The PDK used here is ASAP7 with modified .lib files: the timing, capacitance and power values were changed, while the .lef, .gds and wire RC files are unchanged. All results below are for the modified .lib, and differ from what the original PDK gives.

===== config.mk =====
export PLATFORM = asap7
export DESIGN_NAME = ycbcr_rgb565
export DESIGN_NICKNAME = d
export VERILOG_FILES = /design/src/rtl/ycbcr_rgb565.sv
export SDC_FILE = /design/constraint.sdc
export NUM_CORES = 1
export LEC_CHECK = 0
export ABC_AREA = 0
export BC_NLDM_LIB_FILES = /design/modified/asap7sc7p5t_AO_RVT_FF_nldm_211120.lib /design/modified/asap7sc7p5t_INVBUF_RVT_FF_nldm_220122.lib /design/modified/asap7sc7p5t_OA_RVT_FF_nldm_211120.lib /design/modified/asap7sc7p5t_SIMPLE_RVT_FF_nldm_211120.lib /design/modified/asap7sc7p5t_SEQ_RVT_FF_nldm_220123.lib
export BUFFER_PORTS_ARGS = -buffer_cell BUFx4_ASAP7_75t_R
export CORE_MARGIN = 1.5
export CORE_UTILIZATION = 40
export CORNER = BC
export CTS_BUF_LIST = BUFx8_ASAP7_75t_R
export DETAILED_ROUTE_END_ITERATION = 8
export SLEW_MARGIN = 0
export SYNTH_ARGS = -nofsm -noshare
export SYNTH_HDL_FRONTEND = slang
export SYNTH_SLANG_ARGS = --single-unit

===== constraint.sdc =====
# times in ps, capacitances in fF
create_clock -name clk -period 2370 [get_ports clk]
set_input_delay 237 -clock clk [delete_from_list [all_inputs] [get_ports clk]]
set_output_delay 237 -clock clk [all_outputs]
set_load 0.5 [all_outputs]

===== src/rtl/ycbcr_rgb565.sv =====
// Full-range BT.601 YCbCr to RGB565 converter.
// Three register stages: products, channel sums, clamp + pack.
// Syncs and data-valid travel through matching delay lines. The optional
// grayscale mode only changes at the start of a frame.
module ycbcr_rgb565 #(
    parameter int LATENCY = 3
) (
    input  logic        clk,
    input  logic        rst,
    input  logic        YCbCr_hsync,
    input  logic        YCbCr_vsync,
    input  logic        YCbCr_de,
    input  logic [7:0]  Y_data,
    input  logic [7:0]  Cb_data,
    input  logic [7:0]  Cr_data,
    input  logic        gray_en,
    output logic        RGB_hsync,
    output logic        RGB_vsync,
    output logic        RGB_de,
    output logic [15:0] RGB_data
);

    // Channel offsets include the +128 rounding term ahead of the >>8.
    localparam logic signed [19:0] R_OFS = 20'sd45824;   // 45952 - 128
    localparam logic signed [19:0] G_OFS = 20'sd34816;   // 34688 + 128
    localparam logic signed [19:0] B_OFS = 20'sd57984;   // 58112 - 128

    logic               vsync_d;
    logic               gray_mode;
    logic [7:0]         cb_eff;
    logic [7:0]         cr_eff;

    logic signed [19:0] p_y;
    logic signed [19:0] p_r_cr;
    logic signed [19:0] p_g_cb;
    logic signed [19:0] p_g_cr;
    logic signed [19:0] p_b_cb;

    logic signed [19:0] r_sum;
    logic signed [19:0] g_sum;
    logic signed [19:0] b_sum;

    logic [7:0]         r8;
    logic [7:0]         g8;
    logic [7:0]         b8;

    logic [LATENCY-1:0] hs_sr;
    logic [LATENCY-1:0] vs_sr;
    logic [LATENCY-1:0] de_sr;

    // Arithmetic shift by 8, then saturate to 0..255. Bits [19:16] of a
    // non-negative sum being non-zero means the shifted value exceeds 255.
    function automatic logic [7:0] clamp8(input logic signed [19:0] s);
        if (s[19])
            return 8'd0;
        else if (s[18:16] != 3'd0)
            return 8'd255;
        else
            return s[15:8];
    endfunction

    // Grayscale forces chroma to its zero point so R = G = B = Y exactly.
    always_comb begin
        cb_eff = gray_mode ? 8'd128 : Cb_data;
        cr_eff = gray_mode ? 8'd128 : Cr_data;
    end

    // Frame-start detect; gray_mode only follows gray_en on a vsync rise.
    always_ff @(posedge clk) begin
        if (rst) begin
            vsync_d   <= 1'b0;
            gray_mode <= 1'b0;
        end else begin
            vsync_d <= YCbCr_vsync;
            if (YCbCr_vsync && !vsync_d)
                gray_mode <= gray_en;
        end
    end

    // Stage 1: per-component products.
    always_ff @(posedge clk) begin
        if (rst) begin
            p_y    <= '0;
            p_r_cr <= '0;
            p_g_cb <= '0;
            p_g_cr <= '0;
            p_b_cb <= '0;
        end else begin
            p_y    <= $signed({4'b0, Y_data, 8'b0});
            p_r_cr <= $signed(20'(cr_eff) * 20'd359);
            p_g_cb <= $signed(20'(cb_eff) * 20'd88);
            p_g_cr <= $signed(20'(cr_eff) * 20'd183);
            p_b_cb <= $signed(20'(cb_eff) * 20'd454);
        end
    end

    // Stage 2: channel sums, wide enough that nothing wraps.
    always_ff @(posedge clk) begin
        if (rst) begin
            r_sum <= '0;
            g_sum <= '0;
            b_sum <= '0;
        end else begin
            r_sum <= p_y + p_r_cr - R_OFS;
            g_sum <= p_y - p_g_cb - p_g_cr + G_OFS;
            b_sum <= p_y + p_b_cb - B_OFS;
        end
    end

    // Saturated 8-bit channels feeding the pack stage.
    always_comb begin
        r8 = clamp8(r_sum);
        g8 = clamp8(g_sum);
        b8 = clamp8(b_sum);
    end

    // Low bits dropped by the 565 pack are intentionally discarded.
    logic unused_low;
    assign unused_low = ^{r8[2:0], g8[1:0], b8[2:0]};

    // Stage 3: pack to RGB565, blanking pixels outside the active region.
    always_ff @(posedge clk) begin
        if (rst)
            RGB_data <= 16'h0000;
        else if (de_sr[LATENCY-2])
            RGB_data <= {r8[7:3], g8[7:2], b8[7:3]};
        else
            RGB_data <= 16'h0000;
    end

    // Sync and data-valid delay lines matching the datapath depth.
    always_ff @(posedge clk) begin
        if (rst) begin
            hs_sr <= '0;
            vs_sr <= '0;
            de_sr <= '0;
        end else begin
            hs_sr <= {hs_sr[LATENCY-2:0], YCbCr_hsync};
            vs_sr <= {vs_sr[LATENCY-2:0], YCbCr_vsync};
            de_sr <= {de_sr[LATENCY-2:0], YCbCr_de};
        end
    end

    assign RGB_hsync = hs_sr[LATENCY-1];
    assign RGB_vsync = vs_sr[LATENCY-1];
    assign RGB_de    = de_sr[LATENCY-1];

endmodule


===== asap7_excerpts/config.mk =====
# Excerpt of asap7/config.mk
# A value set with ?= is a default, which the design's own settings replace.
export DONT_USE_CELLS          = *x1p*_ASAP7* *xp*_ASAP7*
export DONT_USE_CELLS          += SDF* ICG*
export PLACE_DENSITY ?= 0.60
export MIN_ROUTING_LAYER       ?= M2
export MIN_CLK_ROUTING_LAYER   ?= M4
export MAX_ROUTING_LAYER       ?= M7

===== asap7_excerpts/tech.lef =====
# Excerpt of asap7/lef/asap7_tech_1x_201209.lef
LAYER M1
  TYPE ROUTING ;
  DIRECTION VERTICAL ;
  PITCH 0.036 ;
  WIDTH 0.018 ;
END M1
LAYER M2
  TYPE ROUTING ;
  DIRECTION HORIZONTAL ;
  WIDTH 0.018 ;
  PITCH 0.045 0.036 ;
END M2
LAYER M3
  TYPE ROUTING ;
  DIRECTION VERTICAL ;
  PITCH 0.036 ;
  WIDTH 0.018 ;
END M3
LAYER M4
  TYPE ROUTING ;
  DIRECTION HORIZONTAL ;
  PITCH 0.048 ;
  WIDTH 0.024 ;
END M4
LAYER M5
  TYPE ROUTING ;
  DIRECTION VERTICAL ;
  PITCH 0.048 ;
  WIDTH 0.024 ;
END M5
LAYER M6
  TYPE ROUTING ;
  DIRECTION HORIZONTAL ;
  PITCH 0.064 ;
  WIDTH 0.032 ;
END M6
LAYER M7
  TYPE ROUTING ;
  DIRECTION VERTICAL ;
  PITCH 0.064 ;
  WIDTH 0.032 ;
  TYPE ROUTING ;
  DIRECTION VERTICAL ;
END M7
# Excerpt of asap7/lef/asap7sc7p5t_28_R_1x_220121a.lef
SITE asap7sc7p5t
  CLASS CORE ;
  SIZE 0.054 BY 0.270 ;
END asap7sc7p5t

===== asap7_excerpts/setRC.tcl =====
# Excerpt of asap7/setRC.tcl
# Resistance in kohm and capacitance in fF, per um of wire. Final timing uses extracted values instead.
set_layer_rc -layer M2 -resistance 4.62311E-02 -capacitance 1.84542E-01
set_layer_rc -layer M3 -resistance 3.63251E-02 -capacitance 1.53955E-01
set_layer_rc -layer M4 -resistance 2.03083E-02 -capacitance 1.89434E-01
set_layer_rc -layer M5 -resistance 1.93005E-02 -capacitance 1.71593E-01
set_layer_rc -layer M6 -resistance 1.18619E-02 -capacitance 1.76146E-01
set_layer_rc -layer M7 -resistance 1.25311E-02 -capacitance 1.47030E-01
set_wire_rc -signal -resistance 3.23151E-02 -capacitance 1.73323E-01
set_wire_rc -clock -resistance 5.13971E-02 -capacitance 1.44549E-01

===== asap7_excerpts/modified/cells.lib =====
/* Modified .lib (not the original ASAP7 values) */
/* An excerpt, not the whole library; the values are the modified ones that the flow read. Cells:
   for some kinds of gate, the type with the most total area after synthesis (run 1). It also covers
   part of the worst setup path after layout (run 1). Delay tables are given for some arcs of that
   path, cut to the rows and columns near its slews and loads. Of an arc's conditions, only those
   that set its delay on the path are kept. The other tables are samples, cut to their first index
   points. All files have the units and conditions of the first. Other cells, attributes and tables
   are omitted. */
/* /design/modified/asap7sc7p5t_AO_RVT_FF_nldm_211120.lib (modified) */
library (asap7sc7p5t_AO_RVT_FF_nldm_211120) {
  delay_model : table_lookup;
  capacitive_load_unit (1,ff);
  leakage_power_unit : "1pW";
  time_unit : "1ps";
  voltage_unit : "1V";
  nom_voltage : 0.77;
  lu_table_template (delay_template_7x7_x1) {
    variable_1 : input_net_transition;
    variable_2 : total_output_net_capacitance;
  }
  cell (AO21x1_ASAP7_75t_R) {
    area : 0.08748;
    leakage_power () {
      value : 30.3456;
    }
    pin (Y) {
      direction : output;
      function : "(A1 * A2) + (B)";
    }
    pin (A1) {
      direction : input;
      capacitance : 0.632408;
      rise_capacitance : 0.632408;
      fall_capacitance : 0.623829;
    }
    pin (A2) {
      direction : input;
      capacitance : 0.646856;
      rise_capacitance : 0.646856;
      fall_capacitance : 0.646681;
    }
    pin (B) {
      direction : input;
      capacitance : 0.647152;
      rise_capacitance : 0.639354;
      fall_capacitance : 0.647152;
    }
  }
  cell (AO221x2_ASAP7_75t_R) {
    area : 0.16038;
    pin (Y) {
      direction : output;
      function : "(A1 * A2) + (B1 * B2) + (C)";
      timing () {
        related_pin : "C";
        timing_sense : positive_unate;
        timing_type : combinational;
        when : "(A1 * !A2 * B1 * !B2)";
        cell_fall (delay_template_7x7_x1) {
          index_1 ("5, 10, 20");
          index_2 ("1.44, 2.88, 5.76");
          values ( \
            "34.5686, 38.5537, 44.9433", \
            "36.0972, 40.0791, 46.4843", \
            "39.1439, 43.1266, 49.5357" \
          );
        }
      }
    }
    pin (A1) {
      direction : input;
      capacitance : 0.534423;
      rise_capacitance : 0.527029;
      fall_capacitance : 0.534423;
    }
    pin (A2) {
      direction : input;
      capacitance : 0.499218;
      rise_capacitance : 0.49708;
      fall_capacitance : 0.499218;
    }
    pin (B1) {
      direction : input;
      capacitance : 0.582042;
      rise_capacitance : 0.581952;
      fall_capacitance : 0.582042;
    }
    pin (B2) {
      direction : input;
      capacitance : 0.547874;
      rise_capacitance : 0.547874;
      fall_capacitance : 0.54309;
    }
    pin (C) {
      direction : input;
      capacitance : 0.544678;
      rise_capacitance : 0.537236;
      fall_capacitance : 0.544678;
    }
  }
}
/* /design/modified/asap7sc7p5t_INVBUF_RVT_FF_nldm_220122.lib (modified) */
library (asap7sc7p5t_INVBUF_RVT_FF_nldm_211120) {
  lu_table_template (delay_template_7x7_x1) {
    variable_1 : input_net_transition;
    variable_2 : total_output_net_capacitance;
  }
  cell (BUFx2_ASAP7_75t_R) {
    area : 0.0729;
    leakage_power () {
      value : 66.9735;
    }
    pin (Y) {
      direction : output;
      function : "A";
    }
    pin (A) {
      direction : input;
      capacitance : 0.484715;
      rise_capacitance : 0.484715;
      fall_capacitance : 0.484433;
    }
  }
  cell (BUFx4_ASAP7_75t_R) {
    area : 0.10206;
    pin (Y) {
      direction : output;
      function : "A";
      timing () {
        related_pin : "A";
        timing_sense : positive_unate;
        timing_type : combinational;
        cell_rise (delay_template_7x7_x1) {
          index_1 ("5, 10");
          index_2 ("11.52, 23.04");
          values ( \
            "44.6908, 59.1298", \
            "47.6378, 62.0419" \
          );
        }
      }
    }
    pin (A) {
      direction : input;
      capacitance : 0.488851;
      rise_capacitance : 0.488851;
      fall_capacitance : 0.488451;
    }
  }
  cell (INVx1_ASAP7_75t_R) {
    area : 0.04374;
    leakage_power () {
      value : 21.2005;
    }
    pin (Y) {
      direction : output;
      function : "!A";
      timing () {
        related_pin : "A";
        timing_sense : negative_unate;
        timing_type : combinational;
        cell_rise (delay_template_7x7_x1) {
          index_1 ("40, 80");
          index_2 ("1.44, 2.88, 5.76");
          values ( \
            "20.9252, 29.1594, 41.6277", \
            "28.2747, 39.251, 56.0365" \
          );
        }
      }
    }
    pin (A) {
      direction : input;
      capacitance : 0.635856;
      rise_capacitance : 0.635821;
      fall_capacitance : 0.635856;
    }
  }
}
/* /design/modified/asap7sc7p5t_OA_RVT_FF_nldm_211120.lib (modified) */
library (asap7sc7p5t_OA_RVT_FF_nldm_211120) {
  lu_table_template (delay_template_7x7_x1) {
    variable_1 : input_net_transition;
    variable_2 : total_output_net_capacitance;
  }
  cell (OA21x2_ASAP7_75t_R) {
    area : 0.10206;
    leakage_power () {
      value : 59.1965;
    }
    pin (Y) {
      direction : output;
      function : "(A1 * B) + (A2 * B)";
    }
    pin (A1) {
      direction : input;
      capacitance : 0.525603;
      rise_capacitance : 0.518602;
      fall_capacitance : 0.525603;
    }
    pin (A2) {
      direction : input;
      capacitance : 0.551216;
      rise_capacitance : 0.551216;
      fall_capacitance : 0.551158;
    }
    pin (B) {
      direction : input;
      capacitance : 0.540873;
      rise_capacitance : 0.540873;
      fall_capacitance : 0.534864;
    }
  }
  cell (OAI22x1_ASAP7_75t_R) {
    area : 0.1458;
    pin (Y) {
      direction : output;
      function : "(!A1 * !A2) + (!B1 * !B2)";
      timing () {
        related_pin : "A2";
        timing_sense : negative_unate;
        timing_type : combinational;
        when : "(!A1 * B1 * !B2)";
        cell_fall (delay_template_7x7_x1) {
          index_1 ("10, 20");
          index_2 ("2.88, 5.76");
          values ( \
            "22.7787, 33.0301", \
            "27.9975, 38.4913" \
          );
        }
      }
    }
    pin (A1) {
      direction : input;
      capacitance : 1.01799;
      rise_capacitance : 1.0041;
      fall_capacitance : 1.01799;
    }
    pin (A2) {
      direction : input;
      capacitance : 1.13491;
      rise_capacitance : 1.13491;
      fall_capacitance : 1.1341;
    }
    pin (B1) {
      direction : input;
      capacitance : 0.938731;
      rise_capacitance : 0.937558;
      fall_capacitance : 0.938731;
    }
    pin (B2) {
      direction : input;
      capacitance : 1.06187;
      rise_capacitance : 1.06187;
      fall_capacitance : 1.04789;
    }
  }
}
/* /design/modified/asap7sc7p5t_SIMPLE_RVT_FF_nldm_211120.lib (modified) */
library (asap7sc7p5t_SIMPLE_RVT_FF_nldm_250407) {
  lu_table_template (delay_template_7x7) {
    variable_1 : input_net_transition;
    variable_2 : total_output_net_capacitance;
  }
  power_lut_template (power_template_7x7) {
    variable_1 : input_transition_time;
    variable_2 : total_output_net_capacitance;
  }
  cell (AND2x2_ASAP7_75t_R) {
    area : 0.08748;
    cell_leakage_power : 41.1253;
    leakage_power () {
      value : 41.1253;
    }
    pin (Y) {
      direction : output;
      function : "(A * B)";
    }
    pin (A) {
      direction : input;
      capacitance : 0.475043;
      rise_capacitance : 0.475043;
      fall_capacitance : 0.465558;
    }
    pin (B) {
      direction : input;
      capacitance : 0.484689;
      rise_capacitance : 0.483957;
      fall_capacitance : 0.484689;
    }
  }
  cell (AND2x4_ASAP7_75t_R) {
    area : 0.1458;
    pin (Y) {
      direction : output;
      function : "(A * B)";
      timing () {
        related_pin : "B";
        timing_sense : positive_unate;
        timing_type : combinational;
        cell_fall (delay_template_7x7) {
          index_1 ("20, 40");
          index_2 ("2.88, 5.76");
          values ( \
            "23.6409, 26.5229", \
            "29.7005, 32.7397" \
          );
        }
      }
    }
    pin (A) {
      direction : input;
      capacitance : 0.947764;
      rise_capacitance : 0.947764;
      fall_capacitance : 0.928771;
    }
    pin (B) {
      direction : input;
      capacitance : 0.913332;
      rise_capacitance : 0.911711;
      fall_capacitance : 0.913332;
    }
  }
  cell (FAx1_ASAP7_75t_R) {
    area : 0.20412;
    cell_leakage_power : 78.5322;
    leakage_power () {
      value : 78.5322;
    }
    pin (CON) {
      direction : output;
      function : "(!A * !B) + (!A * !CI) + (!B * !CI)";
      internal_power () {
        related_pin : "CI";
        rise_power (power_template_7x7) {
          index_1 ("5, 10");
          index_2 ("0.72, 1.44");
          values ( \
            "0.563796, 0.567679", \
            "0.555499, 0.561588" \
          );
        }
      }
    }
    pin (SN) {
      direction : output;
      function : "(A * B * !CI) + (A * !B * CI) + (!A * B * CI) + (!A * !B * !CI)";
      timing () {
        related_pin : "CON";
        timing_sense : negative_unate;
        timing_type : combinational_rise;
        when : "(!A * !B * CI)";
        cell_rise (delay_template_7x7) {
          index_1 ("40, 80, 160");
          index_2 ("0.72, 1.44, 2.88, 5.76");
          values ( \
            "29.1401, 36.8441, 49.3659, 69.5756", \
            "38.2069, 48.3616, 65.1929, 91.3167", \
            "50.8914, 64.1916, 86.4952, 121.31" \
          );
        }
      }
    }
    pin (A) {
      direction : input;
      capacitance : 1.94112;
      rise_capacitance : 1.94112;
      fall_capacitance : 1.93933;
    }
    pin (B) {
      direction : input;
      capacitance : 2.12988;
      rise_capacitance : 2.12677;
      fall_capacitance : 2.12988;
    }
    pin (CI) {
      direction : input;
      capacitance : 1.56873;
      rise_capacitance : 1.56659;
      fall_capacitance : 1.56873;
    }
  }
  cell (NAND2x1_ASAP7_75t_R) {
    area : 0.08748;
    cell_leakage_power : 28.4789;
    leakage_power () {
      value : 28.4789;
    }
    pin (Y) {
      direction : output;
      function : "(!A) + (!B)";
      timing () {
        related_pin : "B";
        timing_sense : negative_unate;
        timing_type : combinational;
        cell_fall (delay_template_7x7) {
          index_1 ("10, 20");
          index_2 ("0.72, 1.44, 2.88, 5.76");
          values ( \
            "6.96035, 9.01247, 12.3944, 18.9447", \
            "8.42965, 11.1537, 15.4827, 22.3723" \
          );
        }
      }
    }
    pin (A) {
      direction : input;
      capacitance : 0.884764;
      rise_capacitance : 0.884764;
      fall_capacitance : 0.857154;
    }
    pin (B) {
      direction : input;
      capacitance : 0.886051;
      rise_capacitance : 0.884731;
      fall_capacitance : 0.886051;
    }
  }
  cell (NOR2x1_ASAP7_75t_R) {
    area : 0.08748;
    cell_leakage_power : 19.2666;
    leakage_power () {
      value : 19.2666;
    }
    pin (Y) {
      direction : output;
      function : "(!A * !B)";
      timing () {
        related_pin : "A";
        timing_sense : negative_unate;
        timing_type : combinational;
        cell_rise (delay_template_7x7) {
          index_1 ("5, 10, 20");
          index_2 ("0.72, 1.44");
          values ( \
            "9.74749, 12.4614", \
            "11.4984, 14.2988", \
            "13.754, 17.093" \
          );
        }
      }
    }
    pin (A) {
      direction : input;
      capacitance : 0.838869;
      rise_capacitance : 0.810618;
      fall_capacitance : 0.838869;
    }
    pin (B) {
      direction : input;
      capacitance : 0.850226;
      rise_capacitance : 0.850226;
      fall_capacitance : 0.848717;
    }
  }
  cell (OR3x1_ASAP7_75t_R) {
    area : 0.08748;
    cell_leakage_power : 36.4034;
    leakage_power () {
      value : 36.4034;
    }
    pin (Y) {
      direction : output;
      function : "(A) + (B) + (C)";
      timing () {
        related_pin : "A";
        timing_sense : positive_unate;
        timing_type : combinational;
        cell_rise (delay_template_7x7) {
          index_1 ("5, 10, 20");
          index_2 ("0.72, 1.44, 2.88");
          values ( \
            "14.479, 17.4958, 23.1504", \
            "16.5187, 19.5393, 25.2048", \
            "19.3047, 22.3689, 28.1119" \
          );
        }
      }
    }
    pin (A) {
      direction : input;
      capacitance : 0.594862;
      rise_capacitance : 0.594862;
      fall_capacitance : 0.593745;
    }
    pin (B) {
      direction : input;
      capacitance : 0.558;
      rise_capacitance : 0.547329;
      fall_capacitance : 0.558;
    }
    pin (C) {
      direction : input;
      capacitance : 0.588104;
      rise_capacitance : 0.576178;
      fall_capacitance : 0.588104;
    }
  }
  cell (XNOR2x2_ASAP7_75t_R) {
    area : 0.16038;
    cell_leakage_power : 74.0952;
    leakage_power () {
      value : 74.0952;
    }
    pin (Y) {
      direction : output;
      function : "(A * B) + (!A * !B)";
      internal_power () {
        related_pin : "B";
        rise_power (power_template_7x7) {
          index_1 ("5, 10, 20");
          index_2 ("1.44, 2.88, 5.76");
          values ( \
            "0.820006, 0.832947, 0.84393", \
            "0.812173, 0.824339, 0.835994", \
            "0.807424, 0.819834, 0.831597" \
          );
        }
      }
    }
    pin (A) {
      direction : input;
      capacitance : 0.800858;
      rise_capacitance : 0.796114;
      fall_capacitance : 0.800858;
    }
    pin (B) {
      direction : input;
      capacitance : 0.750612;
      rise_capacitance : 0.750612;
      fall_capacitance : 0.679481;
    }
  }
  cell (XOR2x1_ASAP7_75t_R) {
    area : 0.17496;
    pin (Y) {
      direction : output;
      function : "(A * !B) + (!A * B)";
      timing () {
        related_pin : "A";
        timing_sense : positive_unate;
        timing_type : combinational;
        when : "!B";
        cell_fall (delay_template_7x7) {
          index_1 ("20, 40, 80");
          index_2 ("0.72, 1.44, 2.88");
          values ( \
            "38.7656, 41.5926, 46.3423", \
            "45.6683, 48.6217, 53.5587", \
            "56.1208, 59.295, 64.525" \
          );
        }
      }
    }
    pin (A) {
      direction : input;
      capacitance : 1.25833;
      rise_capacitance : 1.25833;
      fall_capacitance : 1.2489;
    }
    pin (B) {
      direction : input;
      capacitance : 1.25572;
      rise_capacitance : 1.25572;
      fall_capacitance : 1.21028;
    }
  }
}
/* /design/modified/asap7sc7p5t_SEQ_RVT_FF_nldm_220123.lib (modified) */
library (asap7sc7p5t_SEQ_RVT_FF_nldm_220123) {
  lu_table_template (delay_template_7x7) {
    variable_1 : input_net_transition;
    variable_2 : total_output_net_capacitance;
  }
  power_lut_template (passive_power_template_7x1) {
    variable_1 : input_transition_time;
  }
  cell (DFFHQNx1_ASAP7_75t_R) {
    area : 0.2916;
    leakage_power () {
      value : 70.8281;
    }
    pin (QN) {
      direction : output;
      function : "IQN";
      timing () {
        related_pin : "CLK";
        timing_sense : non_unate;
        timing_type : rising_edge;
        cell_rise (delay_template_7x7) {
          index_1 ("5, 10");
          index_2 ("0.72, 1.44, 2.88");
          values ( \
            "51.3074, 56.371, 64.65", \
            "53.6983, 58.7013, 66.9897" \
          );
        }
      }
    }
    pin (CLK) {
      direction : input;
      capacitance : 0.568991;
      rise_capacitance : 0.564019;
      fall_capacitance : 0.568991;
      internal_power () {
        when : "(!D * !QN)";
        fall_power (passive_power_template_7x1) {
          index_1 ("5, 10");
          values ( \
            "0.532855, 0.528554" \
          );
        }
      }
    }
    pin (D) {
      direction : input;
      capacitance : 0.677272;
      rise_capacitance : 0.677272;
      fall_capacitance : 0.674989;
    }
    ff (IQN,IQNN) {
      clocked_on : "CLK";
      next_state : "!D";
    }
  }
}

The following results are with the modified .lib, not the original.
# Use of the excerpt's cells after synthesis (run 1)
synth_cell_usage:
  columns: ["cell_type", "n", "area_um2"]
  rows:
  - ["DFFHQNx1", 105, 30.618]
  - ["FAx1", 61, 12.451]
  - ["XNOR2x2", 76, 12.189]
  - ["AND2x2", 110, 9.623]
  - ["OA21x2", 59, 6.022]
  - ["INVx1", 121, 5.293]
  - ["NAND2x1", 60, 5.249]
  - ["BUFx2", 55, 4.010]
  - ["AO21x1", 45, 3.937]
  - ["OR3x1", 42, 3.674]
  - ["NOR2x1", 41, 3.587]
  - ["OAI22x1", 4, 0.583]
  - ["XOR2x1", 3, 0.525]
  - ["AO221x2", 1, 0.160]
  - ["AND2x4", 1, 0.146]
  - ["types not in the excerpt (30)", 306, 37.048]
  - ["total", 1090, 135.113]

# Worst setup path after layout (run 1), arc by arc
# With extracted wires. A load is pins plus wire; the timer also models wire resistance, so a delay can differ from the table's value at that load.
layout_launch:
  kind: "input -> register"
  input_arrival_ps: 237.0
layout_arcs:
  columns: ["cell_type", "pins", "edge_in_out", "input_wire_delay_ps", "input_transition_ps", "load_cap_fF", "cell_delay_ps"]
  rows:
  - ["BUFx4", "A to Y", "rise to rise", 0.0, 0.1, 18.89, 50.0]
  - ["XNOR2x2", "A to Y", "rise to fall", 3.3, 63.1, 0.79, 65.4]
  - ["XNOR2x2", "B to Y", "fall to rise", 0.1, 15.8, 1.01, 45.0]
  - ["NAND2x1", "B to Y", "rise to fall", 0.1, 15.6, 1.60, 10.6]
  - ["FAx1", "CI to CON", "fall to rise", 0.1, 33.2, 7.80, 103.2]
  - ["FAx1", "CON to SN", "rise to fall", 0.0, 187.4, 0.81, 39.5]
  - ["INVx1", "A to Y", "fall to rise", 0.0, 68.7, 2.34, 32.5]
  - ["FAx1", "B to CON", "rise to fall", 0.2, 40.6, 6.70, 82.1]
  - ["FAx1", "CON to SN", "fall to rise", 0.0, 128.1, 2.64, 74.6]
  - ["OA21x2", "A1 to Y", "rise to rise", 0.2, 102.5, 0.59, 53.3]
  - ["OA21x2", "A2 to Y", "rise to rise", 0.0, 16.4, 1.18, 31.6]
  - ["OA211x2", "A2 to Y", "rise to rise", 0.1, 14.4, 1.19, 36.9]
  - ["OAI22x1", "A2 to Y", "rise to fall", 0.1, 17.3, 3.22, 27.7]
  - ["OA211x2", "A2 to Y", "fall to fall", 0.1, 44.1, 0.72, 56.2]
  - ["AO221x2", "C to Y", "fall to fall", 0.1, 19.8, 3.63, 44.6]
  - ["XOR2x1", "A to Y", "fall to fall", 0.3, 22.2, 1.00, 40.6]
  - ["AND2x4", "B to Y", "fall to fall", 0.1, 28.0, 0.72, 23.9]
layout_path_end:
  arrival_time_ps: 1059.5
  t_required_ps: 2448.9
  slack_ps: 1389.4

The following results are with the modified .lib, not the original.
==> results.cfg, run 1 <==
[cts]
cts_resized = 0
htreeDepth = 3
ctsHoldBuffers = 0
postCtsSetupBuffers = 0
cts_tree = done
clk_path_buf_depth = 2
root_buffer = BUFx8
cts_buffers = 9
cts.clk_slew.worst_paths_ps = 30
clock-sinks = 105
clk_latency_ps = 80

[yosys]
syn-cell-area_um2 = 135
synth_nets = 1181
synth_top_area_share_pct = 22.7
netlist_top_cells_count = INVx1, AND2x2, DFFHQNx1
yosysMostFrequentCell = INVx1
synth.avg_cell_area_um2 = 0.124
yosysWarnings = 1
synthArstFlopShare_pct = 0
ys_ff_latch = 105
synthCells = 1090
synth-seq-area-share_pct = 22.7
synth_top_area_cell = DFFHQNx1
synthTopCellsByArea = DFFHQNx1, FAx1, XNOR2x2, AND2x2, XOR2x2
ys_types = 45
ys.flop_type = DFFHQNx1

[sta]
timing.hold.ws_ps = 50.0
slew_viol_final = 0
worstMarginPinSlew_ps = 202
report.final.hold_viol_count = 0
period_needed_ps = 981
max_slew_margin_pct = 36.8
tns_ps = 0
rsz0062_at_grt = false
fin_skew_ps = 5.06
setup_violations = 0
layout_setup_ws_ps = 1389
period_share_pct = 41.4
clock.fmax_ghz = 1.02

[routing]
drc = 0
first_pass_iters = 4
antenna_left = 0
drt_iter0_markers = 141
drt-total-wl_um = 2400
routedWlPerCell_um = 1.95
routed_via_density = 7.01
vias = 8613

[power_and_ir_drop]
power.total_mw = 0.337
leakagePower_nw = 50.2
power_density_nw_per_um2 = 2360
ir_worst_vdd_mv = 0.912

[floorplan]
die_area_um2 = 457
io_pins = 49
core_um2 = 332
start_util_pct = 40.7
dieWidth_um = 21.4
die_h_um = 21.4
std_cell_rows = 67

[global_route]
grt_first_pass_wirelength_um = 3940
grt_pass1_vias = 7967
grt_start_max_net_pins = 48
grt_overflow = 0
grt_usage_pct = 6.49

[run_status]
status = completed

[finish]
seqCellArea_um2 = 30.6
multiInputGateArea_um2 = 94.5
drive_above_1_share_pct = 41.1
design_area_um2 = 142
final_cells = 1229
layout.nets = 1181
fin_util_pct = 42.9
antenna_cells = 0
area_delta_synth_final_pct = 5.42
nFillCells = 1645

[job]
drv_cap = 0

[worst_setup_path]
cp-end-kind = flip-flop
arrival_ps = 1059
cp_max_fo = 23
worstPathRequired_ps = 2449
critPathKind = in -> reg
worstSetupStartpointType = input pin

[hold_path]
hold_path.class = reg -> reg

[placement]
post_dp_cell_area_um2 = 139
placedCellCount = 1213
portBuffers = 48
place_ws_ps = 1296
gp_congestion = 0.548
dpl.hpwl_um = 1900
-- layout make-up --
class | count | share of cell area, %
multi-input cells | 801 | 66.3
flip-flops and latches | 105 | 21.5
inverters | 123 | 3.80
repair buffers | 50 | 3.56
well taps | 134 | 2.74
clock buffers | 9 | 1.11
clock inverters | 7 | 0.962
-- worst max-delay path, stage by stage --
cell     delay [ps]
BUFx4            50
XNOR2x2          65
XNOR2x2          45
NAND2x1          11
FAx1            143
INVx1            32
FAx1            157
OA21x2           53
OA21x2           32
OA211x2          37
OAI22x1          28
OA211x2          56
AO221x2          45
XOR2x1           41
AND2x4           24
-- sequential cells by signal, summed over array words and instances (netlist names) --
name       cells
vs_sr          3
p_g_cb        12
b_sum          8
r_sum          8
p_y            8
p_b_cb        10
de_sr          3
p_g_cr        14
hs_sr          3
RGB_data      16
gray_mode      1
p_r_cr        11
g_sum          8
-- routing by layer --
metal,global-route usage [%],wire [um],up-vias
M1,-,-,3448
M2,15.8,1040,4842
M3,13.0,1180,290
M4,1.57,142,33
M5,0.968,32,0
M6,0,0,0
M7,0,0,-
-- cell families after synthesis --
kind of cell | synth area share, %
compound gates | 16.5
xor+xnor | 15.5
fa+ha+maj | 13.2
buf+inv | 7.42
flops | 22.7
simple gates | 24.7
-- where the power goes --
group	total, mW	internal (mW)	switching, mW	leakage, nW
Sequential	0.0775	0.0678	0.00967	7.95
Clock	0.0414	0.0139	0.0276	1.53
Combinational	0.218	0.110	0.108	40.7
-- worst paths after layout --
path	start	to	slack (ps)	cells past startpoint
worst max-delay path	Cr_data[2]	p_r_cr[13]	1389	15
worst min-delay path	g_sum[12]	RGB_data[7]	50	1
worst max register to register	gray_mode	p_r_cr[13]	1490	13
worst min register to register	g_sum[12]	RGB_data[7]	50	1
-- cells in the final DEF, fill, tap and decap left out, types with 30 or more instances in the layout --
master,Yosys,routed
DFFHQNx1,105,104
XOR2x2,50,50
NAND2x1,60,60
OA21x2,59,59
MAJx2,41,41
XNOR2x2,76,76
FAx1,61,61
AND3x1,67,67
INVx1,121,122
NOR2x1,41,41
AND2x2,110,110
BUFx4,0,48
AOI21x1,30,30
OR3x1,42,42
AO21x1,45,45
Power figures use the tool's default switching activity.
==> run 2, diff against run 1 <==
--- a/config.mk
+++ b/config.mk
@@ -5,7 +5,7 @@
 export SDC_FILE = /design/constraint.sdc
 export NUM_CORES = 1
 export LEC_CHECK = 0
-export ABC_AREA = 0
+export ABC_AREA = 1
 export BC_NLDM_LIB_FILES = /design/modified/asap7sc7p5t_AO_RVT_FF_nldm_211120.lib /design/modified/asap7sc7p5t_INVBUF_RVT_FF_nldm_220122.lib /design/modified/asap7sc7p5t_OA_RVT_FF_nldm_211120.lib /design/modified/asap7sc7p5t_SIMPLE_RVT_FF_nldm_211120.lib /design/modified/asap7sc7p5t_SEQ_RVT_FF_nldm_220123.lib
 export BUFFER_PORTS_ARGS = -buffer_cell BUFx4_ASAP7_75t_R
 export CORE_MARGIN = 1.5
==> constraint.sdc (replaced) <==
# times in ps, capacitances in fF
create_clock -name clk -period 1002 [get_ports clk]
set_input_delay 100.2 -clock clk [delete_from_list [all_inputs] [get_ports clk]]
set_output_delay 100.2 -clock clk [all_outputs]
set_load 0.5 [all_outputs]
The following results are with the modified .lib, not the original.
==> results.cfg, run 2 <==
[worst_setup_path]
rrSetupSlack_ps = 176
worstSetupStartpointType = flip-flop
worst_path_most_repeated_cell = NAND2x1
ff2ff_path_depth = 24
reg2reg_to = p_r_cr[15]
crit_chain = BUFx3, NAND2x2, NOR2x2, AOI21x1, INVx1, AO21x1, XOR2x2, FAx1, INVx1, FAx1, OR2x2, NAND2x1, NAND2x1, NOR2x1, OA21x2, NAND2x1, NAND2x1, NAND2x1, NAND2x1, NAND2x2, NOR2x2, NAND2x2, NAND2x1, NOR2x2
arrival_ps = 893
critPathKind = reg -> reg
cp_max_fo = 21
cp_top_family = simple AND/OR/NAND/NOR gates
worstPathRequired_ps = 1069
path_depth = 24
critPathLaunch = gray_mode
setup.worst_path.end = p_r_cr[15]
r2r-start = gray_mode
cp-end-kind = flip-flop
crit_slowest_cell = DFFHQNx2
max_stage_delay_ps = 105
crit_buf_inv = 3

[finish]
layout.nets = 1300
largest_register_ffs = 16
nFillCells = 1792
top_register = RGB_data
layout_common_cells = NAND2x1, INVx1, DFFHQNx1
drive_above_1_share_pct = 28.0
layout_commonest_cell = NAND2x1
area_delta_synth_final_pct = 6.72
multiInputGateArea_um2 = 95.2
antenna_cells = 0
reg_top3 = RGB_data: 16 flops, p_g_cr: 14 flops, p_g_cb: 12 flops
seqCellArea_um2 = 30.6

[yosys]
synth_nets = 1262
synthArstFlopShare_pct = 0
ys.flop_type = DFFHQNx1
ys_ff_latch = 105
synthCells = 1171
yosysWarnings = 1
synth-simple-area-share_pct = 38.6
synth_top_area_share_pct = 22.0
synthAdderAreaFrac_pct = 9.34
synth_comb_area_leader = simple AND/OR/NAND/NOR gates
synthTopCellsByArea = DFFHQNx1, NAND2x1, FAx1, NAND3x1, INVx1
netlist_top_cells_count = NAND2x1, INVx1, DFFHQNx1
synth_compound_area_share_pct = 12.2
synth-seq-area-share_pct = 22.0
synth.avg_cell_area_um2 = 0.119
ys_types = 42
syn-cell-area_um2 = 139
synth_top_area_cell = DFFHQNx1
yosysMostFrequentCell = NAND2x1
synth-xor-area-share_pct = 8.44

[run_status]
status = completed

[sta]
clock.fmax_ghz = 1.21
rsz0062_at_grt = false
period_share_pct = 82.4
tns_ps = 0
max_slew_margin_pct = 33.4
slew_viol_final = 0
period_needed_ps = 826
setup_violations = 0
timing.hold.ws_ps = 43.9
layout_setup_ws_ps = 176
fin_skew_ps = 6.15
worstMarginPinSlew_ps = 213
report.final.hold_viol_count = 0

[global_route]
grt_start_max_net_pins = 41
grt_first_pass_wirelength_um = 3730
grt_pass1_vias = 7922
grt_usage_pct = 6.11
grt_overflow = 0

[floorplan]
std_cell_rows = 68
die_area_um2 = 468
core_um2 = 341
start_util_pct = 40.7
dieWidth_um = 21.6
io_pins = 49
die_h_um = 21.6

[placement]
gp_congestion = 0.553
portBuffers = 48
dpl.hpwl_um = 1920
place_ws_ps = 175

[cts]
ctsHoldBuffers = 0
cts_resized = 0
clk_latency_ps = 80
cts_tree = done
clock-sinks = 105
clk_path_buf_depth = 2
cts.clk_slew.worst_paths_ps = 30
htreeDepth = 3
cts_buffers = 9
postCtsSetupBuffers = 0
root_buffer = BUFx8

[routing]
antenna_left = 0
routedWlPerCell_um = 1.66
first_pass_iters = 3
drt-total-wl_um = 2240
routed_via_density = 6.08
drc = 0
drt_iter0_markers = 173
vias = 8205

[power_and_ir_drop]
leakagePower_nw = 47.8
ir_worst_vdd_mv = 2.02
power_density_nw_per_um2 = 5360

[hold_path]
hold_path.class = in -> reg

[job]
drv_cap = 0
==> run 2: kinds of logic (layout without fill, tap and decap cells) <==
group           Yosys count  in the layout
fa+ha+maj                65             65
flops                   105            105
compound gates          159            159
simple gates            518            518
buf+inv                 251            294
xor+xnor                 73             73
==> run 2: through the flow <==
stage | instances | power (mW) | area [um2] | utilization (%)
2_1_floorplan | 1171 | 0.660 | 139 | -
3_3_place_gp | 1334 | 0.704 | 146 | 42.7
3_5_place_dp | 1334 | 0.707 | 146 | 42.7
4_1_cts | 1350 | 0.802 | 148 | 43.5
5_1_grt | 1350 | 0.839 | 148 | 43.5
6_report | 1350 | 0.794 | 148 | 43.5
==> run 2: routing by layer <==
metal | wire (um) | vias up | track usage, %
M1 | - | 3518 | -
M2 | 997 | 4453 | 15.1
M3 | 1080 | 197 | 12.0
M4 | 110 | 37 | 1.30
M5 | 46 | 0 | 1.21
M6 | 0 | 0 | 0
M7 | 0 | - | 0
==> run 2: worst min-delay path by stage <==
| stage | to | start | cells after the start |
|---|---|---|---|
| after floorplan | de_sr[1] | de_sr[0] | 1 |
| after global placement | de_sr[1] | de_sr[0] | 1 |
| after detailed placement | hs_sr[2] | hs_sr[1] | 1 |
| after CTS | p_y[8] | Y_data[0] | 2 |
| after global routing | p_y[8] | Y_data[0] | 2 |
| final | p_y[9] | Y_data[1] | 2 |
==> run 2: final cells by class <==
class | instances | share of cell area, %
Sequential cell | 105 | 20.7
Clock inverter | 7 | 0.748
Clock buffer | 9 | 1.06
Multi-Input combinational cell | 815 | 64.2
Tap cell | 136 | 2.68
Inverter | 228 | 7.18
Timing Repair Buffer | 50 | 3.42
==> run 2: power breakdown <==
group / internal (mW) / total, mW / switching (mW)
combinational: 0.202 / 0.517 / 0.315
clock: 0.0320 / 0.0966 / 0.0646
sequential: 0.163 / 0.180 / 0.0177
total: 0.397 / 0.794 / 0.397
==> run 3, diff against run 2 <==
--- a/config.mk
+++ b/config.mk
@@ -5,7 +5,7 @@
 export SDC_FILE = /design/constraint.sdc
 export NUM_CORES = 1
 export LEC_CHECK = 0
-export ABC_AREA = 1
+export ABC_AREA = 0
 export BC_NLDM_LIB_FILES = /design/modified/asap7sc7p5t_AO_RVT_FF_nldm_211120.lib /design/modified/asap7sc7p5t_INVBUF_RVT_FF_nldm_220122.lib /design/modified/asap7sc7p5t_OA_RVT_FF_nldm_211120.lib /design/modified/asap7sc7p5t_SIMPLE_RVT_FF_nldm_211120.lib /design/modified/asap7sc7p5t_SEQ_RVT_FF_nldm_220123.lib
 export BUFFER_PORTS_ARGS = -buffer_cell BUFx4_ASAP7_75t_R
 export CORE_MARGIN = 1.5
==> constraint.sdc (replaced) <==
# times in ps, capacitances in fF
create_clock -name clk -period 725 [get_ports clk]
set_input_delay 72.5 -clock clk [delete_from_list [all_inputs] [get_ports clk]]
set_output_delay 72.5 -clock clk [all_outputs]
set_load 0.5 [all_outputs]
The following results are with the modified .lib, not the original.
==> results.cfg, run 3 (synthesis results as in run 1) <==
[worst_setup_path]
cp-end-kind = flip-flop
critPathKind = reg -> reg
worstPathRequired_ps = 791
rrSetupSlack_ps = 8
cp_max_fo = 7
crit_chain = BUFx3, AND2x2, XOR2x2, FAx1, INVx1, FAx1, INVx1, FAx1, MAJx2, MAJx2, MAJx2, MAJx2, OA21x2, OA21x2, XOR2x2, AND2x2
worstSetupStartpointType = flip-flop
reg2reg_to = p_g_cr[12]
crit_slowest_cell = DFFHQNx2
max_stage_delay_ps = 89
ff2ff_path_depth = 16
worst_path_most_repeated_cell = MAJx2
r2r-start = gray_mode
arrival_ps = 783

[sta]
report.final.hold_viol_count = 0
fin_skew_ps = 5.71
clock.fmax_ghz = 1.39
rsz0062_at_grt = true
setup_violations = 0
slew_viol_final = 0
period_share_pct = 98.9
period_needed_ps = 717
tns_ps = 0
max_slew_margin_pct = 47.3
layout_setup_ws_ps = 7.93
worstMarginPinSlew_ps = 169

[cts]
root_buffer = BUFx8
ctsHoldBuffers = 0
cts_buffers = 9
clk_latency_ps = 81
clk_path_buf_depth = 2
clock-sinks = 105
cts_tree = done
cts.clk_slew.worst_paths_ps = 32
htreeDepth = 3

[finish]
design_area_um2 = 155
reg_top3 = RGB_data: 16 flops, p_g_cr: 14 flops, p_g_cb: 12 flops
layout.nets = 1304
top_register = RGB_data
multiInputGateArea_um2 = 94.8
layout_common_cells = INVx1, BUFx3, AND2x2
layout_commonest_cell = INVx1
fin_util_pct = 46.7
nFillCells = 1698
largest_register_ffs = 16
antenna_cells = 0
drive_above_1_share_pct = 47.5
area_delta_synth_final_pct = 14.9
seqCellArea_um2 = 30.6

[routing]
drt-total-wl_um = 2500
routedWlPerCell_um = 1.85
drt_iter0_markers = 160
antenna_left = 0
dr_wl_m3_um = 1280
first_pass_iters = 4
drc = 0
routed_via_density = 6.68
wl_m4_um = 140
wl_m2_um = 1050
vias = 9028
maxUsedRoutingLayer = M5

[power_and_ir_drop]
power_density_nw_per_um2 = 7580
leakagePower_nw = 58.5
ir_worst_vdd_mv = 3.95
power.total_mw = 1.18

[floorplan]
dieWidth_um = 21.4
std_cell_rows = 67
die_area_um2 = 457
die_h_um = 21.4
core_um2 = 332
start_util_pct = 40.7
io_pins = 49

[global_route]
grt_first_pass_wirelength_um = 4070
grt_overflow = 0
grt_usage_pct = 6.68
grt_start_max_net_pins = 56
grt_pass1_vias = 8456

[hold_path]
whs_path_depth = 2
min_to = p_y[15]
hold_path.class = in -> reg
hp-start = Y_data[7]

[placement]
post_dp_cell_area_um2 = 150
gp_congestion = 0.550
portBuffers = 48
place_ws_ps = -54.6
dpl.hpwl_um = 2060

[run_status]
status = completed

[job]
drv_cap = 0
## run 3: changes by cell type in the layout (fill, tap and decap cells not counted), moves of 39 or more
| cell | previous run | this run |
|---|---|---|
| BUFx3 | 2 | 111 |
| NAND2x1 | 210 | 57 |
| AND2x2 | 53 | 108 |
| AND3x1 | 26 | 67 |
| NAND3x1 | 57 | 3 |
| XNOR2x2 | 22 | 76 |
| NOR2x1 | 89 | 41 |
| INVx1 | 205 | 120 |
| NAND2x2 | 42 | 3 |
## run 3: worst max-delay path: cells and delay by family (launching register included)
kind / cells / cell delay, ps
fa+ha+maj: 7 / 311
flops: 1 / 89
compound gates: 2 / 63
simple gates: 2 / 47
buf+inv: 3 / 98
xor+xnor: 2 / 90
## run 3: area by class of cell
| class | count | area share (%) |
|---|---|---|
| repair buffers | 173 | 10.8 |
| clock buffers | 9 | 1.01 |
| flip-flops and latches | 105 | 19.7 |
| well taps | 134 | 2.52 |
| multi-input cells | 801 | 61.1 |
| clock inverters | 7 | 1.40 |
| inverters | 123 | 3.49 |
## run 3: repair_timing
action	4_1_cts	5_1_grt
pin swaps	2	7
endpoints found under the setup margin	1	12
setup buffers	1	9
resized for setup	0	8
## run 3: worst max path at each step
stage,cells past startpoint,to,startpoint,slack (ps)
2_1_floorplan,17,p_g_cr[12],gray_mode,-70
3_3_place_gp,16,p_g_cr[12],Cr_data[5],-49
3_5_place_dp,16,p_g_cr[12],Cr_data[5],-55
4_1_cts,16,p_g_cr[13],gray_mode,0.8
5_1_grt,17,g_sum[16],p_y[9],-18
6_report,16,p_g_cr[12],gray_mode,8
## run 3: metrics by stage
stage,hold slack [ps],cells
after floorplan,50.3,1090
final,16.0,1352
after global placement,50.4,1326
after detailed placement,50.5,1326
after CTS,14.9,1343
after global routing,13.5,1352
## run 3: per-layer routing
metal / vias up / global-route usage (%)
M7: - / 0
M5: 0 / 0.854
M3: 317 / 14.0
M1: 3694 / -
M4: 38 / 1.31
M6: 0 / 0
M2: 4979 / 16.0
## run 3: power by group
group          internal, mW  total, mW  switching [mW]  leakage (nW)
Clock                0.0484      0.148          0.0993          1.68
Sequential            0.222      0.252          0.0302          7.95
Combinational         0.407      0.776           0.369          48.9
